This design was run with modified .lib files in place of the original ASAP7 PDK's. Gate delays, capacitances and power were changed (see the excerpt below), so these are not the results of the original ASAP7. The PDK's .lef, .gds and wire RC files are unchanged.

[src/rtl/ddr_icap_gearbox.sv]
// DDR-to-ICAP gearbox: buffers 256-bit DMA read beats and serialises each into eight 32-bit ICAP words.
// Optional build macro ICAP_BITSWAP_EN bit-reverses every byte of o_icap_data.
module ddr_icap_gearbox #(
    parameter int DEPTH       = 4,
    parameter int AFULL_SLACK = 2
) (
    input  logic         i_clk,
    input  logic         i_rst,
    input  logic [255:0] i_ddr_data,
    input  logic         i_ddr_data_valid,
    input  logic         i_abort,
    input  logic         i_icap_ready,
    output logic [31:0]  o_icap_data,
    output logic         o_icap_csib,
    output logic         o_icap_rdwrb,
    output logic         o_config_buff_full,
    output logic         o_overflow,
    output logic [31:0]  o_word_cnt
);

    localparam int PW = (DEPTH > 1) ? $clog2(DEPTH) : 1;
    localparam int CW = PW + 1;
    localparam logic [CW-1:0] FULL_CNT  = CW'(DEPTH);
    localparam logic [CW-1:0] AFULL_CNT = CW'(DEPTH - AFULL_SLACK);

    typedef enum logic {
        IDLE,
        STREAM
    } state_t;

    state_t         state_q, state_d;
    logic [255:0]   mem_q [DEPTH];
    logic [PW-1:0]  wr_ptr_q, wr_ptr_d;
    logic [PW-1:0]  rd_ptr_q, rd_ptr_d;
    logic [CW-1:0]  count_q, count_d;
    logic [255:0]   shift_q, shift_d;
    logic [2:0]     idx_q, idx_d;
    logic [31:0]    word_cnt_q, word_cnt_d;
    logic           full_q, full_d;
    logic           ovf_q, ovf_d;

    logic           has_data;
    logic           fifo_full;
    logic           push;
    logic           pop;
    logic           xfer;
    logic [31:0]    word;

    assign has_data  = (count_q != '0);
    assign fifo_full = (count_q == FULL_CNT);
    // Abort discards any beat arriving in the same cycle.
    assign push      = i_ddr_data_valid && !fifo_full && !i_abort;
    assign xfer      = (state_q == STREAM) && i_icap_ready;

    always_comb begin
        state_d    = state_q;
        pop        = 1'b0;
        shift_d    = shift_q;
        idx_d      = idx_q;
        word_cnt_d = word_cnt_q;
        case (state_q)
            IDLE: begin
                if (has_data) begin
                    pop     = 1'b1;
                    shift_d = mem_q[rd_ptr_q];
                    idx_d   = 3'd0;
                    state_d = STREAM;
                end
            end
            STREAM: begin
                if (xfer) begin
                    word_cnt_d = word_cnt_q + 32'd1;
                    idx_d      = idx_q + 3'd1;
                    shift_d    = {shift_q[223:0], 32'h0};
                    // Last word: chain straight into the next beat so csib never rises.
                    if (idx_q == 3'd7) begin
                        if (has_data) begin
                            pop     = 1'b1;
                            shift_d = mem_q[rd_ptr_q];
                            idx_d   = 3'd0;
                        end else begin
                            state_d = IDLE;
                        end
                    end
                end
            end
            default: state_d = IDLE;
        endcase
        if (i_abort) begin
            state_d    = IDLE;
            pop        = 1'b0;
            idx_d      = 3'd0;
            word_cnt_d = 32'd0;
        end
    end

    always_comb begin
        wr_ptr_d = wr_ptr_q;
        rd_ptr_d = rd_ptr_q;
        count_d  = count_q + CW'(push) - CW'(pop);
        if (push) wr_ptr_d = wr_ptr_q + PW'(1);
        if (pop)  rd_ptr_d = rd_ptr_q + PW'(1);
        if (i_abort) begin
            wr_ptr_d = '0;
            rd_ptr_d = '0;
            count_d  = '0;
        end
        full_d = (count_q >= AFULL_CNT);
        ovf_d  = ovf_q || (i_ddr_data_valid && fifo_full);
    end

    always_ff @(posedge i_clk or negedge i_rst) begin
        if (!i_rst) begin
            state_q    <= IDLE;
            wr_ptr_q   <= '0;
            rd_ptr_q   <= '0;
            count_q    <= '0;
            idx_q      <= 3'd0;
            word_cnt_q <= 32'd0;
            full_q     <= 1'b0;
            ovf_q      <= 1'b0;
        end else begin
            state_q    <= state_d;
            wr_ptr_q   <= wr_ptr_d;
            rd_ptr_q   <= rd_ptr_d;
            count_q    <= count_d;
            idx_q      <= idx_d;
            word_cnt_q <= word_cnt_d;
            full_q     <= full_d;
            ovf_q      <= ovf_d;
        end
    end

    // Payload storage carries no reset; the output is gated by state instead.
    always_ff @(posedge i_clk) begin
        shift_q <= shift_d;
        if (push) mem_q[wr_ptr_q] <= i_ddr_data;
    end

    assign word = (state_q == STREAM) ? shift_q[255:224] : 32'h0;

`ifdef ICAP_BITSWAP_EN
    function automatic logic [31:0] bitswap_bytes(input logic [31:0] w);
        logic [31:0] r;
        for (int k = 0; k < 4; k++) begin
            for (int j = 0; j < 8; j++) begin
                r[8*k+j] = w[8*k+7-j];
            end
        end
        return r;
    endfunction
    assign o_icap_data = bitswap_bytes(word);
`else
    assign o_icap_data = word;
`endif

    assign o_icap_csib        = (state_q != STREAM);
    assign o_icap_rdwrb       = 1'b0;
    assign o_config_buff_full = full_q;
    assign o_overflow         = ovf_q;
    assign o_word_cnt         = word_cnt_q;

endmodule

[config.mk]
export PLATFORM = asap7
export DESIGN_NAME = ddr_icap_gearbox
export DESIGN_NICKNAME = d
export VERILOG_FILES = /design/src/rtl/ddr_icap_gearbox.sv
export SDC_FILE = /design/constraint.sdc
export NUM_CORES = 1
export LEC_CHECK = 0
export ABC_AREA = 1
export ABC_CLOCK_PERIOD_IN_PS = 410
export BUFFER_PORTS_ARGS = -buffer_cell BUFx2_ASAP7_75t_R
export CORE_ASPECT_RATIO = 2
export CORE_MARGIN = 2.5
export CORE_UTILIZATION = 50
export CORNER = TC
export CTS_BUF_LIST = BUFx2_ASAP7_75t_R
export CTS_CLUSTER_SIZE = 10
export DETAILED_ROUTE_END_ITERATION = 10
export PLACE_DENSITY = 0.72
export SLEW_MARGIN = 10
export SYNTH_ARGS = -nofsm -noshare
export SYNTH_HDL_FRONTEND = slang
export SYNTH_SLANG_ARGS = --single-unit
export TC_NLDM_LIB_FILES = /design/modified/asap7sc7p5t_AO_RVT_TT_nldm_211120.lib /design/modified/asap7sc7p5t_INVBUF_RVT_TT_nldm_220122.lib /design/modified/asap7sc7p5t_OA_RVT_TT_nldm_211120.lib /design/modified/asap7sc7p5t_SIMPLE_RVT_TT_nldm_211120.lib /design/modified/asap7sc7p5t_SEQ_RVT_TT_nldm_220123.lib
export TNS_END_PERCENT = 5
[constraint.sdc]
# times in ps, capacitances in fF
create_clock -name i_clk -period 410 [get_ports i_clk]
set_input_delay 123 -clock i_clk [delete_from_list [all_inputs] [get_ports i_clk]]
set_output_delay 123 -clock i_clk [all_outputs]
set_load 3 [all_outputs]
[asap7_excerpts/config.mk]
# Some lines of asap7/config.mk
# The design's config.mk overrides what is set with ?=.
export DONT_USE_CELLS          = *x1p*_ASAP7* *xp*_ASAP7*
export DONT_USE_CELLS          += SDF* ICG*
export IO_PLACER_H             ?= M4
export IO_PLACER_V             ?= M5
export PLACE_DENSITY ?= 0.60
export MIN_ROUTING_LAYER       ?= M2
export MIN_CLK_ROUTING_LAYER   ?= M4
export MAX_ROUTING_LAYER       ?= M7
[asap7_excerpts/tech.lef]
# Some lines of asap7/lef/asap7_tech_1x_201209.lef
LAYER M2
  TYPE ROUTING ;
  DIRECTION HORIZONTAL ;
  WIDTH 0.018 ;
  PITCH 0.045 0.036 ;
END M2
LAYER M3
  TYPE ROUTING ;
  DIRECTION VERTICAL ;
  PITCH 0.036 ;
  WIDTH 0.018 ;
END M3
LAYER M4
  TYPE ROUTING ;
  DIRECTION HORIZONTAL ;
  PITCH 0.048 ;
  WIDTH 0.024 ;
END M4
LAYER M5
  TYPE ROUTING ;
  DIRECTION VERTICAL ;
  PITCH 0.048 ;
  WIDTH 0.024 ;
END M5
LAYER M6
  TYPE ROUTING ;
  DIRECTION HORIZONTAL ;
  PITCH 0.064 ;
  WIDTH 0.032 ;
END M6
LAYER M7
  TYPE ROUTING ;
  DIRECTION VERTICAL ;
  PITCH 0.064 ;
  WIDTH 0.032 ;
  TYPE ROUTING ;
  DIRECTION VERTICAL ;
END M7
# Some lines of asap7/lef/asap7sc7p5t_28_R_1x_220121a.lef
SITE asap7sc7p5t
  CLASS CORE ;
  SIZE 0.054 BY 0.270 ;
END asap7sc7p5t
[asap7_excerpts/setRC.tcl]
# Some lines of asap7/setRC.tcl
# Resistance in kohm and capacitance in fF, per um of wire. Final timing uses extracted values instead.
set_layer_rc -layer M2 -resistance 4.62311E-02 -capacitance 1.84542E-01
set_layer_rc -layer M3 -resistance 3.63251E-02 -capacitance 1.53955E-01
set_layer_rc -layer M4 -resistance 2.03083E-02 -capacitance 1.89434E-01
set_layer_rc -layer M5 -resistance 1.93005E-02 -capacitance 1.71593E-01
set_layer_rc -layer M6 -resistance 1.18619E-02 -capacitance 1.76146E-01
set_layer_rc -layer M7 -resistance 1.25311E-02 -capacitance 1.47030E-01
set_wire_rc -signal -resistance 3.23151E-02 -capacitance 1.73323E-01
set_wire_rc -clock -resistance 5.13971E-02 -capacitance 1.44549E-01
[asap7_excerpts/modified/cells.lib]
/* Modified .lib (not the original ASAP7 values) */
/* Excerpt of the modified library that the flow read. It holds, for a selection of cell families,
   the type with the most instances after synthesis of run 1. It also covers part of the worst setup
   path after layout of run 1. Delay tables are given for some arcs of that path, cut to the rows
   and columns near its slews and loads. Further tables are examples, with their first few index
   points only. Units and nominal conditions, the same in each file, are given once. Everything else
   is left out. */
/* /design/modified/asap7sc7p5t_AO_RVT_TT_nldm_211120.lib (modified) */
library (asap7sc7p5t_AO_RVT_TT_nldm_211120) {
  delay_model : table_lookup;
  capacitive_load_unit (1,ff);
  leakage_power_unit : "1pW";
  time_unit : "1ps";
  voltage_unit : "1V";
  nom_voltage : 0.7;
  lu_table_template (delay_template_7x7_x1) {
    variable_1 : input_net_transition;
    variable_2 : total_output_net_capacitance;
  }
  power_lut_template (power_template_7x7_x1) {
    variable_1 : input_transition_time;
    variable_2 : total_output_net_capacitance;
  }
  cell (AO21x1_ASAP7_75t_R) {
    area : 0.08748;
    leakage_power () {
      value : 112.84;
    }
    pin (Y) {
      direction : output;
      function : "(A1 * A2) + (B)";
      timing () {
        related_pin : "A1";
        timing_sense : positive_unate;
        timing_type : combinational;
        cell_rise (delay_template_7x7_x1) {
          index_1 ("5, 10, 20");
          index_2 ("0.72, 1.44");
          values ( \
            "18.8479, 22.5473", \
            "20.1003, 23.7979", \
            "22.4008, 26.1023" \
          );
        }
      }
      internal_power () {
        related_pin : "B";
        when : "(!A1 * !A2)";
        rise_power (power_template_7x7_x1) {
          index_1 ("5, 10");
          index_2 ("0.72, 1.44, 2.88");
          values ( \
            "0.129372, 0.134561, 0.13881", \
            "0.124047, 0.128943, 0.133348" \
          );
        }
      }
    }
    pin (A1) {
      direction : input;
      capacitance : 0.544905;
    }
    pin (A2) {
      direction : input;
      capacitance : 0.55862;
    }
    pin (B) {
      direction : input;
      capacitance : 0.559322;
    }
  }
}
/* /design/modified/asap7sc7p5t_INVBUF_RVT_TT_nldm_220122.lib (modified) */
library (asap7sc7p5t_INVBUF_RVT_TT_nldm_211120) {
  lu_table_template (delay_template_7x7_x1) {
    variable_1 : input_net_transition;
    variable_2 : total_output_net_capacitance;
  }
  cell (BUFx16f_ASAP7_75t_R) {
    area : 0.32076;
    pin (Y) {
      direction : output;
      function : "A";
      timing () {
        related_pin : "A";
        timing_sense : positive_unate;
        timing_type : combinational;
        cell_rise (delay_template_7x7_x1) {
          index_1 ("10, 20");
          index_2 ("11.52, 23.04");
          values ( \
            "18.402, 21.6691", \
            "21.418, 24.752" \
          );
        }
      }
    }
    pin (A) {
      direction : input;
      capacitance : 2.78683;
    }
  }
  cell (BUFx2_ASAP7_75t_R) {
    area : 0.0729;
    leakage_power () {
      value : 199.182;
    }
    pin (Y) {
      direction : output;
      function : "A";
    }
    pin (A) {
      direction : input;
      capacitance : 0.635792;
    }
  }
  cell (BUFx5_ASAP7_75t_R) {
    area : 0.11664;
    pin (Y) {
      direction : output;
      function : "A";
      timing () {
        related_pin : "A";
        timing_sense : positive_unate;
        timing_type : combinational;
        cell_rise (delay_template_7x7_x1) {
          index_1 ("20, 40");
          index_2 ("2.88, 5.76, 11.52");
          values ( \
            "22.4675, 25.1605, 29.7734", \
            "28.0093, 30.7169, 35.3755" \
          );
        }
      }
    }
    pin (A) {
      direction : input;
      capacitance : 0.749458;
    }
  }
  cell (INVx1_ASAP7_75t_R) {
    area : 0.04374;
    leakage_power () {
      value : 95.1554;
    }
    pin (Y) {
      direction : output;
      function : "!A";
      timing () {
        related_pin : "A";
        timing_sense : negative_unate;
        timing_type : combinational;
        cell_rise (delay_template_7x7_x1) {
          index_1 ("5, 10");
          index_2 ("0.72, 1.44, 2.88");
          values ( \
            "9.67001, 13.7777, 21.8057", \
            "12.1791, 16.2623, 24.2381" \
          );
        }
      }
    }
    pin (A) {
      direction : input;
      capacitance : 0.619928;
    }
  }
}
/* /design/modified/asap7sc7p5t_OA_RVT_TT_nldm_211120.lib (modified) */
library (asap7sc7p5t_OA_RVT_TT_nldm_211120) {
  lu_table_template (delay_template_7x7_x1) {
    variable_1 : input_net_transition;
    variable_2 : total_output_net_capacitance;
  }
  cell (OA21x2_ASAP7_75t_R) {
    area : 0.10206;
    leakage_power () {
      value : 195.604;
    }
    pin (Y) {
      direction : output;
      function : "(A1 * B) + (A2 * B)";
      timing () {
        related_pin : "A1";
        timing_sense : positive_unate;
        timing_type : combinational;
        cell_rise (delay_template_7x7_x1) {
          index_1 ("5, 10");
          index_2 ("1.44, 2.88, 5.76");
          values ( \
            "25.8729, 30.3966, 38.2482", \
            "27.7385, 32.2591, 40.101" \
          );
        }
      }
    }
    pin (A1) {
      direction : input;
      capacitance : 0.643433;
    }
    pin (A2) {
      direction : input;
      capacitance : 0.678474;
    }
    pin (B) {
      direction : input;
      capacitance : 0.664279;
    }
  }
}
/* /design/modified/asap7sc7p5t_SIMPLE_RVT_TT_nldm_211120.lib (modified) */
library (asap7sc7p5t_SIMPLE_RVT_TT_nldm_211120) {
  lu_table_template (delay_template_7x7_x1) {
    variable_1 : input_net_transition;
    variable_2 : total_output_net_capacitance;
  }
  power_lut_template (power_template_7x7_x1) {
    variable_1 : input_transition_time;
    variable_2 : total_output_net_capacitance;
  }
  cell (AND3x1_ASAP7_75t_R) {
    area : 0.08748;
    leakage_power () {
      value : 128.973;
    }
    pin (Y) {
      direction : output;
      function : "(A * B * C)";
      timing () {
        related_pin : "A";
        timing_sense : positive_unate;
        timing_type : combinational;
        cell_rise (delay_template_7x7_x1) {
          index_1 ("5, 10, 20");
          index_2 ("0.72, 1.44, 2.88");
          values ( \
            "25.1887, 29.5384, 36.9773", \
            "26.6789, 31.083, 38.4365", \
            "29.9749, 34.2524, 41.6783" \
          );
        }
      }
    }
    pin (A) {
      direction : input;
      capacitance : 0.690013;
    }
    pin (B) {
      direction : input;
      capacitance : 0.647028;
    }
    pin (C) {
      direction : input;
      capacitance : 0.646179;
    }
  }
  cell (FAx1_ASAP7_75t_R) {
    area : 0.20412;
    leakage_power () {
      value : 369.209;
    }
    pin (CON) {
      direction : output;
      function : "(!A * !B) + (!A * !CI) + (!B * !CI)";
      timing () {
        related_pin : "A";
        timing_sense : negative_unate;
        timing_type : combinational;
        cell_rise (delay_template_7x7_x1) {
          index_1 ("5, 10");
          index_2 ("0.72, 1.44");
          values ( \
            "18.2635, 23.6211", \
            "19.7848, 25.1935" \
          );
        }
      }
    }
    pin (SN) {
      direction : output;
      function : "(A * B * !CI) + (A * !B * CI) + (!A * B * CI) + (!A * !B * !CI)";
    }
    pin (A) {
      direction : input;
      capacitance : 1.58946;
    }
    pin (B) {
      direction : input;
      capacitance : 1.73714;
    }
    pin (CI) {
      direction : input;
      capacitance : 1.30018;
    }
  }
  cell (NAND2x1_ASAP7_75t_R) {
    area : 0.08748;
    leakage_power () {
      value : 106.746;
    }
    pin (Y) {
      direction : output;
      function : "(!A) + (!B)";
      timing () {
        related_pin : "A";
        timing_sense : negative_unate;
        timing_type : combinational;
        cell_rise (delay_template_7x7_x1) {
          index_1 ("5, 10, 20");
          index_2 ("0.72, 1.44");
          values ( \
            "12.3487, 15.8761", \
            "14.3901, 18.0333", \
            "18.7433, 22.3179" \
          );
        }
      }
    }
    pin (A) {
      direction : input;
      capacitance : 0.851557;
    }
    pin (B) {
      direction : input;
      capacitance : 0.851685;
    }
  }
  cell (NOR2x1_ASAP7_75t_R) {
    area : 0.08748;
    leakage_power () {
      value : 86.9866;
    }
    pin (Y) {
      direction : output;
      function : "(!A * !B)";
      timing () {
        related_pin : "A";
        timing_sense : negative_unate;
        timing_type : combinational;
        cell_fall (delay_template_7x7_x1) {
          index_1 ("40, 80, 160");
          index_2 ("0.72, 1.44");
          values ( \
            "24.4474, 29.6864", \
            "33.0566, 39.7015", \
            "44.6785, 53.7955" \
          );
        }
      }
      internal_power () {
        related_pin : "B";
        rise_power (power_template_7x7_x1) {
          index_1 ("5, 10");
          index_2 ("0.72, 1.44");
          values ( \
            "0.33756, 0.344175", \
            "0.326858, 0.337037" \
          );
        }
      }
    }
    pin (A) {
      direction : input;
      capacitance : 1.02139;
    }
    pin (B) {
      direction : input;
      capacitance : 1.03752;
    }
  }
  cell (OR2x2_ASAP7_75t_R) {
    area : 0.08748;
    leakage_power () {
      value : 195.242;
    }
    pin (Y) {
      direction : output;
      function : "(A) + (B)";
      timing () {
        related_pin : "A";
        timing_sense : positive_unate;
        timing_type : combinational;
        cell_rise (delay_template_7x7_x1) {
          index_1 ("5, 10");
          index_2 ("1.44, 2.88, 5.76");
          values ( \
            "15.6997, 18.5624, 23.6835", \
            "17.1966, 20.0729, 25.1963" \
          );
        }
      }
    }
    pin (A) {
      direction : input;
      capacitance : 0.582725;
    }
    pin (B) {
      direction : input;
      capacitance : 0.598879;
    }
  }
  cell (TIEHIx1_ASAP7_75t_R) {
    area : 0.04374;
    leakage_power () {
      value : 1.25387;
    }
    pin (H) {
      direction : output;
      function : "1";
    }
  }
  cell (XOR2x2_ASAP7_75t_R) {
    area : 0.16038;
    leakage_power () {
      value : 279.975;
    }
    pin (Y) {
      direction : output;
      function : "(A * !B) + (!A * B)";
      timing () {
        related_pin : "A";
        timing_sense : positive_unate;
        timing_type : combinational;
        when : "!B";
        cell_rise (delay_template_7x7_x1) {
          index_1 ("5, 10");
          index_2 ("1.44, 2.88, 5.76");
          values ( \
            "21.7255, 25.41, 31.7247", \
            "22.8632, 26.5452, 32.8598" \
          );
        }
      }
    }
    pin (A) {
      direction : input;
      capacitance : 0.745878;
    }
    pin (B) {
      direction : input;
      capacitance : 0.787345;
    }
  }
}
/* /design/modified/asap7sc7p5t_SEQ_RVT_TT_nldm_220123.lib (modified) */
library (asap7sc7p5t_SEQ_RVT_TT_nldm_220123) {
  lu_table_template (delay_template_7x7) {
    variable_1 : input_net_transition;
    variable_2 : total_output_net_capacitance;
  }
  power_lut_template (passive_power_template_7x1) {
    variable_1 : input_transition_time;
  }
  cell (DFFASRHQNx1_ASAP7_75t_R) {
    area : 0.37908;
    pin (QN) {
      direction : output;
      function : "IQN";
      timing () {
        related_pin : "CLK";
        timing_sense : non_unate;
        timing_type : rising_edge;
        cell_rise (delay_template_7x7) {
          index_1 ("20, 40");
          index_2 ("0.72, 1.44");
          values ( \
            "71.5849, 78.1917", \
            "78.6704, 85.257" \
          );
        }
      }
    }
    pin (CLK) {
      direction : input;
      capacitance : 0.527705;
    }
    pin (D) {
      direction : input;
      capacitance : 0.640314;
    }
    pin (RESETN) {
      direction : input;
      capacitance : 0.843361;
    }
    pin (SETN) {
      direction : input;
      capacitance : 1.23057;
    }
    ff (IQN,IQNN) {
      clear : "!SETN";
      clocked_on : "CLK";
      next_state : "!D";
      preset : "!RESETN";
    }
  }
  cell (DFFHQNx1_ASAP7_75t_R) {
    area : 0.2916;
    leakage_power () {
      value : 340.011;
    }
    pin (QN) {
      direction : output;
      function : "IQN";
    }
    pin (CLK) {
      direction : input;
      capacitance : 0.541199;
      internal_power () {
        when : "(!D * !QN)";
        fall_power (passive_power_template_7x1) {
          index_1 ("5, 10");
          values ( \
            "0.906662, 0.90124" \
          );
        }
      }
    }
    pin (D) {
      direction : input;
      capacitance : 0.637057;
    }
    ff (IQN,IQNN) {
      clocked_on : "CLK";
      next_state : "!D";
    }
  }
}
The following results are with the modified .lib, not the original.
# Yosys cells after proc, flatten, opt, wreduce, memory -nomap -nowiden
# Memories as Yosys holds them, arrays and structs flattened.
# Cells that the tools add are included.
[word_totals]
ff_bits = 301
latch_bits = 0
ramBits = 1024
rom_bits = 0
in_bits = 261
out_inout_bits = 68
wordCells = 70
memories = 1
[memory_table]
columns = ["memory", "words", "word_bits", "rd", "rd_clocked_by_memory_dff", "wr", "line_no", "rtl"]
rows = [
  ["mem_q", 4, 256, 1, 0, 1, "32", "logic [255:0] mem_q [DEPTH];"],
]
[classes]
addsub = 6
n_mul = 0
div = 0
magnitude_cmp = 1
eq_ne = 6
n_shift = 0
n_mux = 31
n_bitwise = 1
reduce_logical = 15
[op_table]
columns = ["op", "n"]
rows = [
  ["256-bit two-way mux", 4],
  ["256-bit case mux with 2 select lines", 1],
  ["32-bit two-way mux", 4],
  ["32-bit by 1-bit adder with 32-bit output (second input constant)", 1],
  ["3-bit two-way mux", 6],
  ["1-bit two-way mux", 9],
  ["2-bit two-way mux", 4],
  ["2-bit nonzero test", 4],
  ["3-bit == test (second input constant)", 2],
  ["3-bit by 2-bit != test with 1-bit output (second input constant)", 2],
  ["3-bit case mux with 2 select lines", 1],
  ["2-bit AND reduction", 3],
  ["2-bit by 1-bit adder with 2-bit output (second input constant)", 2],
  ["1-bit logical AND", 4],
  ["2-bit by 1-bit != test with 1-bit output (second input constant)", 2],
  ["1-bit case mux with 2 select lines", 2],
  ["3-bit by 1-bit adder with 3-bit output", 1],
  ["3-bit by 1-bit adder with 3-bit output (second input constant)", 1],
  ["3-bit by 2-bit >= comparator with 1-bit output (second input constant)", 1],
  ["3-bit nonzero test", 1],
  ["3-bit by 1-bit subtractor with 3-bit output", 1],
  ["1-bit logical NOT", 2],
  ["1-bit logical OR", 1],
  ["1-bit inverter", 1],
]

# Longest topological paths before layout
# Gate-level depths: netlist of run 1.
[logic_depth]
ltp_word = 8
mapped_depth = 9
depth_no_buf = 9

# Least setup slack after synthesis of run 1
# Ideal clock, no wire load.
[synth_path]
path_type = "reg2reg"
startpoint = "reg state_q"
endpoint = "reg count_q[1]"
setup_ps = 34.5
arrival_time_ps = 340.2
required_time_ps = 375.5
slack_ps = 35.3
stages_incl_launch_ff = 9
path_buffers = 1
period_less_slack_ps = 374.7
cell_sequence = "DFFASRHQNx1 > BUFx3 > INVx3 > OA21x2 > NOR2x1 > XOR2x2 > NOR2x1 > FAx1 > NOR2x1"
[synth_between]
elab_chain_cells = 6
word_cells_on_any_way = 7
classes_between = "add/sub (1); mux (4); bitwise (1); reduce/logical (1)"
[synth_lines]
columns = ["item", "line_no", "rtl"]
rows = [
  ["start, declared", "31", "state_t state_q, state_d;"],
  ["start signal, assigned", "123", "state_q <= state_d;"],
  ["1-bit logical AND", "53", "assign xfer = (state_q == STREAM) && i_icap_ready;"],
  ["1-bit two-way mux", "71", "if (xfer) begin"],
  ["1-bit case mux with 2 select lines *", "61", "case (state_q)"],
  ["1-bit two-way mux *", "89", "if (i_abort) begin"],
  ["3-bit by 1-bit subtractor with 3-bit output *", "100", "count_d = count_q + CW'(push) - CW'(pop);"],
  ["3-bit two-way mux *", "103", "if (i_abort) begin"],
  ["named net count_d[1]", "35", "logic [CW-1:0] count_q, count_d;"],
  ["end signal, assigned", "126", "count_q <= count_d;"],
  ["end, declared", "35", ""],
]
# The timed path passes the listed nets; every way through them passes the cells marked *.
# A chain may end at the register's enable or synchronous reset.

# Worst setup path after layout of run 1
[layout_path]
startpoint = "reg state_q"
endpoint = "out o_icap_data[14]"
[layout_between]
elab_chain_cells = 1
[layout_lines]
columns = ["item", "line_no", "rtl"]
rows = [
  ["32-bit two-way mux", "140", "assign word = (state_q == STREAM) ? shift_q[255:224] : 32'h0;"],
  ["end, declared", "13", "output logic [31:0] o_icap_data,"],
]
# No other way between the ends.

# The excerpt's cells in the synthesized netlist of run 1
[synth_cells_by_type]
columns = ["cell", "n", "area_um2"]
rows = [
  ["AO21x1", 2150, 188.082],
  ["DFFHQNx1", 1280, 373.248],
  ["NOR2x1", 818, 71.559],
  ["OA21x2", 375, 38.272],
  ["BUFx2", 362, 26.390],
  ["NAND2x1", 334, 29.218],
  ["OR2x2", 99, 8.661],
  ["INVx1", 70, 3.062],
  ["DFFASRHQNx1", 45, 17.059],
  ["AND3x1", 16, 1.400],
  ["XOR2x2", 4, 0.642],
  ["FAx1", 1, 0.204],
  ["TIEHIx1", 1, 0.044],
  ["types not in the excerpt (21)", 523, 71.034],
  ["all cells", 6078, 828.873],
]

# Cell delays on the worst setup path of the routed design of run 1
# With extracted wires. A load is pins plus wire; the timer also models wire resistance, so a delay can differ from the table's value at that load.
[layout_launch]
path_type = "reg2out"
launch_clk_at_ps = 135.0
[layout_arcs]
columns = ["cell", "pins", "edge_in_out", "wire_delay_in_ps", "in_slew_ps", "fanout", "load_fF", "cell_delay_ps", "out_arrival_ps"]
rows = [
  ["DFFASRHQNx1", "CLK -> QN", "rise -> rise", 0.0, 27.1, 1, 0.79, 74.7, 209.7],
  ["BUFx5", "A -> Y", "rise -> rise", 0.1, 24.5, 4, 8.17, 27.9, 237.7],
  ["BUFx16f", "A -> Y", "rise -> rise", 0.9, 19.2, 9, 17.62, 19.1, 257.8],
  ["NOR2x1", "A -> Y", "rise -> fall", 18.3, 59.2, 1, 0.78, 29.1, 305.2],
  ["BUFx2", "A -> Y", "fall -> fall", 0.1, 28.2, 1, 3.37, 26.5, 331.7],
]
[layout_path_end]
arrival_time_ps = 332.3
required_time_ps = 287.0
slack_ps = -45.3

The following results are with the modified .lib, not the original.
==> impl_metrics.json, run 1 <==
{
  "synth_seq_cells": 1325,
  "worst_hold_path_type": "input pin to async pin",
  "leakage_nw": 990,
  "area_growth_pct": 9.43,
  "cp-start-kind": "flop",
  "crit_required_ps": 287,
  "status": "finished, violations left",
  "gp_congestion": 0.605,
  "num_rows": 212,
  "fmax_ghz": 2.20,
  "cts_sinks": 1325,
  "wl_per_cell_um": 2.77,
  "overflow": 0,
  "dr_wl_m3_um": 10800,
  "syn_area_um2": 829,
  "fp.dieH_um": 62.6,
  "p_per_area_nw_per_um2": 26600,
  "mostFrequentLayoutCell": "AO21x1",
  "post-route-drc-count": 0,
  "rsz0062_at_grt": "true",
  "synth_warnings": 1,
  "setup_violations": 95,
  "critPathArrivalTime_ps": 332,
  "clk_pin_slew_ps": 27,
  "n_fill_cell": 8310,
  "violations": "setup timing",
  "first_iter_violations": 1181,
  "hold_viol": 0,
  "vdd_ir_drop_max_mv": 7.85,
  "grt_first_pass_wirelength_um": 30300,
  "path_class": "flop to output pin",
  "cap_violations": 0,
  "totalWireLength_um": 20700,
  "insertedDiodeCount": 0,
  "ant_nets": 0,
  "synth.avg_cell_area_um2": 0.136,
  "die_w_um": 33.8,
  "slew_headroom": 0.333,
  "dr_wl_m4_um": 1840,
  "drv_slew": 0,
  "worstPathMaxFanout": 9,
  "routedLengthm2_um": 7320,
  "cts_buffer_depth": 4,
  "cts_tree": "done",
  "hold_slack_ps": 17.7,
  "fin_nets": 7087,
  "synth_compound_area_frac": 0.317,
  "totalPowerFinal_mw": 24.1,
  "grt_usage": 0.113,
  "period_needed_ps": 455,
  "coreArea_um2": 1640,
  "top_layer": "M5",
  "synth_fa_ha_area_frac": 0.000246,
  "cp-end-kind": "output pin",
  "h-tree-depth": 4,
  "die_area_um2": 2110,
  "dpl_cell_area_um2": 848,
  "finClkSkew_ps": 17.8,
  "netlist_instances": 6078,
  "synth_comb_area_leader": "compound AO/OA/AOI/OAI gates",
  "numCtsBuffers": 199,
  "worst_pin_slew_ps": 213,
  "grt_pass1_vias": 51400,
  "seq_area_frac_synth": 0.471,
  "viasPerCell": 7.70,
  "synth-xor-area-share": 0.000774,
  "cts_root_buffer": "BUFx2",
  "fin_ws_ps": -45.3,
  "layout_common_cells": "AO21x1 (2149), DFFHQNx1 (1280), BUFx2 (911)",
  "synth_cell_types": 34,
  "fin_crit_sh": 1.11,
  "clk_latency_ps": 141,
  "grt_max_degree": 79,
  "dp_hpwl_um": 14200,
  "layout-drive-gt1-share": 0.258,
  "tns_ps": -1725,
  "io_pins": 329,
  "initial_core_util": 0.504,
  "postLayoutCellArea_um2": 907,
  "via_count": 57600,
  "port_buffers": 327,
  "drt_first_pass_iters": 4,
  "yosys.area_share.simple": 0.143
}
[worst paths after layout]
| kind | startpoint | to | slack, ps | depth (start not counted) |
|---|---|---|---|---|
| hold / removal | i_rst | count_q[2]$_DFF_PN0_ | 18 | 2 |
| setup / recovery | state_q$_DFF_PN0_ | o_icap_data[14] | -45 | 4 |
| hold reg to reg | shift_q[32]$_DFFE_PP_ | shift_q[32]$_DFFE_PP_ | 67 | 1 |
| setup reg to reg | count_q[0]$_DFF_PN0_ | mem_q[0][194]$_DFFE_PP_ | -16 | 9 |
| max in group asynchronous | i_rst | o_word_cnt[16]$_DFFE_PN0P_ | 327 | 2 |
| min in group i_clk | i_ddr_data[106] | mem_q[1][106]$_DFFE_PP_ | 22 | 3 |
[what timing repair did]
| item | CTS | global route |
|---|---|---|
| pin swaps | 0 | 10 |
| setup endpoints to repair | 99 | 681 |
| setup buffers | 4 | 4 |
| hold buffers | 288 | 151 |
| hold endpoints to repair | 1058 | 390 |
| gates resized for setup | 92 | 70 |
| cloned | 3 | 1 |
[critical path: stages (launching register included)]
cell	delay, ps
DFFASRHQNx1	75
BUFx5	28
BUFx16f	19
NOR2x1	29
BUFx2	27
[layout make-up]
| class | count | area, µm² | area share |
|---|---|---|---|
| sequential | 1325 | 390 | 0.430 |
| multi-input combinational | 4159 | 383 | 0.423 |
| timing repair buffer | 1012 | 90.1 | 0.0993 |
| tap | 531 | 15.5 | 0.0171 |
| clock buffer | 204 | 14.9 | 0.0164 |
| clock inverter | 115 | 5.57 | 0.00614 |
| inverter | 82 | 5.38 | 0.00593 |
| tie | 46 | 2.01 | 0.00222 |
[cell usage after synthesis (all sizes together)]
| library cell | n | share of area |
|---|---|---|
| AND2 | 8 | 0.00084 |
| AND3 | 16 | 0.0017 |
| AO21 | 2150 | 0.23 |
| AO32 | 19 | 0.0027 |
| AOI21 | 23 | 0.0032 |
| AOI211 | 1 | 0.00021 |
| AOI22 | 109 | 0.019 |
| BUF | 510 | 0.063 |
| DFFASRHQN | 45 | 0.021 |
| DFFHQN | 1280 | 0.45 |
| FA | 1 | 0.00025 |
| INV | 82 | 0.0047 |
| NAND2 | 341 | 0.036 |
| NOR2 | 818 | 0.086 |
| NOR3 | 2 | 0.00039 |
| OA21 | 375 | 0.046 |
| OAI21 | 132 | 0.019 |
| OR2 | 99 | 0.010 |
| OR3 | 43 | 0.0046 |
| OR4 | 16 | 0.0020 |
| OR5 | 2 | 0.00028 |
| TIEHI | 1 | 0.000053 |
| TIELO | 1 | 0.000053 |
| XOR2 | 4 | 0.00077 |
[report_power, final]
group          switching, mW  internal (mW)
logic                   4.05           5.39
registers               1.31           11.3
clock network           1.47          0.619
total                   6.83           17.3
[stage by stage]
step,worst slack [ps],instances,util
floorplan,35.3,6122,-
global placement,-2.23,6704,0.516
detailed placement,-4.00,6704,0.516
CTS,-63.3,7318,0.543
global route,-75.8,7474,0.552
finish,-45.3,7474,0.552
[registers in the layout (all words and copies together) (netlist names)]
name and flops:
o_overflow 1, state_q 1, wr_ptr_q 2, count_q 3, o_config_buff_full 1, idx_q 3, rd_ptr_q 2, o_word_cnt 32
mem_q 1024, shift_q 256
[cell families after synthesis]
kind of cell / Yosys count
and+or+nand+nor: 1345
adders and majority gates: 1
DFF: 1325
buffers and inverters: 592
xor gates and xnor gates: 4
AOI/OAI and AO/OA: 2809
other: 2
[routing by layer]
metal	vias up	global-route usage
M7	-	0
M6	0	0
M5	0	0.0325
M4	434	0.0261
M3	3148	0.247
M2	31700	0.237
M1	22300	-
No activity file was read; power rests on OpenSTA's default activity.
==> run 2: changes to the inputs <==
--- a/config.mk
+++ b/config.mk
@@ -6,7 +6,7 @@
 export NUM_CORES = 1
 export LEC_CHECK = 0
 export ABC_AREA = 1
-export ABC_CLOCK_PERIOD_IN_PS = 410
+export ABC_CLOCK_PERIOD_IN_PS = 509
 export BUFFER_PORTS_ARGS = -buffer_cell BUFx2_ASAP7_75t_R
 export CORE_ASPECT_RATIO = 2
 export CORE_MARGIN = 2.5
==> constraint.sdc (replaced) <==
# times in ps, capacitances in fF
create_clock -name i_clk -period 509 [get_ports i_clk]
set_input_delay 152.7 -clock i_clk [delete_from_list [all_inputs] [get_ports i_clk]]
set_output_delay 152.7 -clock i_clk [all_outputs]
set_load 3 [all_outputs]
The following results are with the modified .lib, not the original.
==> impl_metrics.json, run 2 (synthesis gave the netlist of run 1 again) <==
{
  "cts_tree": "done",
  "rsz0062_at_grt": "true",
  "wl_per_cell_um": 2.98,
  "totalWireLength_um": 20700,
  "die_w_um": 33.8,
  "clk_latency_ps": 144,
  "largest_reg_flops": 1024,
  "clk_pin_slew_ps": 28,
  "grt_usage": 0.113,
  "worst_hold_path_type": "input pin to flop",
  "dpl_cell_area_um2": 838,
  "crit_required_ps": 616,
  "fin_nets": 6582,
  "numCtsBuffers": 199,
  "fmax_ghz": 1.91,
  "fp.dieH_um": 62.6,
  "fin_crit_sh": 1.03,
  "slew_headroom": 0.206,
  "cp-end-kind": "flop",
  "cts_buffer_depth": 4,
  "fin_ws_ps": -13.9,
  "first_iter_violations": 1226,
  "violations": "setup timing",
  "viasPerCell": 7.93,
  "area_growth_pct": 3.80,
  "path_class": "flop to flop",
  "hold_viol": 0,
  "insertedDiodeCount": 0,
  "hold_slack_ps": 26.6,
  "coreArea_um2": 1640,
  "cap_violations": 0,
  "n_fill_cell": 8276,
  "grt_first_pass_wirelength_um": 30200,
  "num_rows": 212,
  "postLayoutCellArea_um2": 860,
  "p_per_area_nw_per_um2": 22200,
  "cts_sinks": 1325,
  "postCtsHoldBufs": 0,
  "grt_pass1_vias": 50200,
  "critPathArrivalTime_ps": 630,
  "gp_congestion": 0.598,
  "via_count": 55100,
  "mostFrequentLayoutCell": "AO21x1",
  "dp_hpwl_um": 14200,
  "layout_common_cells": "AO21x1 (2150), DFFHQNx1 (1280), NOR2x1 (810)",
  "vdd_ir_drop_max_mv": 8.24,
  "drv_slew": 0,
  "setup_violations": 26,
  "top_register": "mem_q",
  "worst_pin_slew_ps": 254,
  "h-tree-depth": 4,
  "cts_root_buffer": "BUFx2",
  "die_area_um2": 2110,
  "drt_first_pass_iters": 4,
  "post-route-drc-count": 0,
  "worstPathMaxFanout": 51,
  "io_pins": 329,
  "initial_core_util": 0.504,
  "status": "finished, violations left",
  "finClkSkew_ps": 20.6,
  "overflow": 0,
  "grt_max_degree": 83,
  "port_buffers": 327,
  "leakage_nw": 899,
  "tns_ps": -171,
  "layout-drive-gt1-share": 0.195,
  "ant_nets": 0,
  "period_needed_ps": 523,
  "cp-start-kind": "flop"
}
==> run 2: cell types whose count changed in the layout (fill, tap and decap cells not counted), sizes merged <==
cell and delta:
INV -19, BUF -508
==> run 2: critical path, cell delays in order, from the launching register on <==
cell	delay, ps
DFFASRHQNx1	112
NAND2x2	39
NOR2x1	26
OAI21x1	57
INVx11	49
BUFx6f	52
AO21x1	38
AO21x1	28
OAI21x1	12
==> run 2: power by group <==
part / total [mW] / switching (mW) / internal, mW
registers: 10.2 / 1.06 / 9.10
logic: 7.34 / 3.17 / 4.17
clock network: 1.65 / 1.17 / 0.486
==> run 2: what timing repair did <==
item / 4_1_cts / 5_1_grt
endpoints found under the setup margin: 32 / 96
pin swaps: 0 / 1
gates cloned: 0 / 2
resized for setup: 1 / 49
setup buffers: 1 / 8
==> run 2: path summary, 6_finish.rpt <==
check | start | end | slack (ps) | cells after the start
max | count_q[1]$_DFF_PN0_ | shift_q[146]$_DFFE_PP_ | -14 | 8
min | i_ddr_data_valid | o_overflow$_DFF_PN0_ | 27 | 2
max reg2reg | count_q[1]$_DFF_PN0_ | shift_q[146]$_DFFE_PP_ | -14 | 8
min reg2reg | shift_q[126]$_DFFE_PP_ | shift_q[126]$_DFFE_PP_ | 67 | 1
max in group asynchronous | i_rst | o_word_cnt[13]$_DFFE_PN0P_ | 415 | 1
min in group asynchronous | i_rst | count_q[1]$_DFF_PN0_ | 33 | 1
==> run 2: per-layer routing <==
| layer | track usage | wire length (µm) | vias up | share of wire |
|---|---|---|---|---|
| M3 | 0.241 | 10500 | 3098 | 0.50 |
| M6 | 0 | 21 | 0 | 0.0010 |
| M7 | 0 | 0 | - | 0 |
| M4 | 0.0370 | 2130 | 443 | 0.10 |
| M1 | - | - | 21200 | - |
| M5 | 0.0390 | 1040 | 6 | 0.050 |
| M2 | 0.230 | 7070 | 30300 | 0.34 |
==> run 2: metrics by stage <==
stage	cells	setup slack (ps)	total power, mW	util
6_report	6947	-13.9	19.1	0.523
3_5_place_dp	6639	34.5	17.6	0.510
2_1_floorplan	6122	114	16.8	-
5_1_grt	6947	-20.4	19.6	0.523
3_3_place_gp	6639	37.7	17.6	0.510
4_1_cts	6937	-28.9	19.1	0.522
==> run 2: layout make-up <==
cell class | count | area, µm² | area share
Clock inverter | 96 | 4.68 | 0.00544
Clock buffer | 201 | 14.7 | 0.0170
Tie cell | 46 | 2.01 | 0.00234
Timing Repair Buffer | 507 | 45.6 | 0.0530
Multi-Input combinational cell | 4159 | 383 | 0.445
Inverter | 82 | 5.06 | 0.00588
Tap cell | 531 | 15.5 | 0.0180
Sequential cell | 1325 | 390 | 0.454
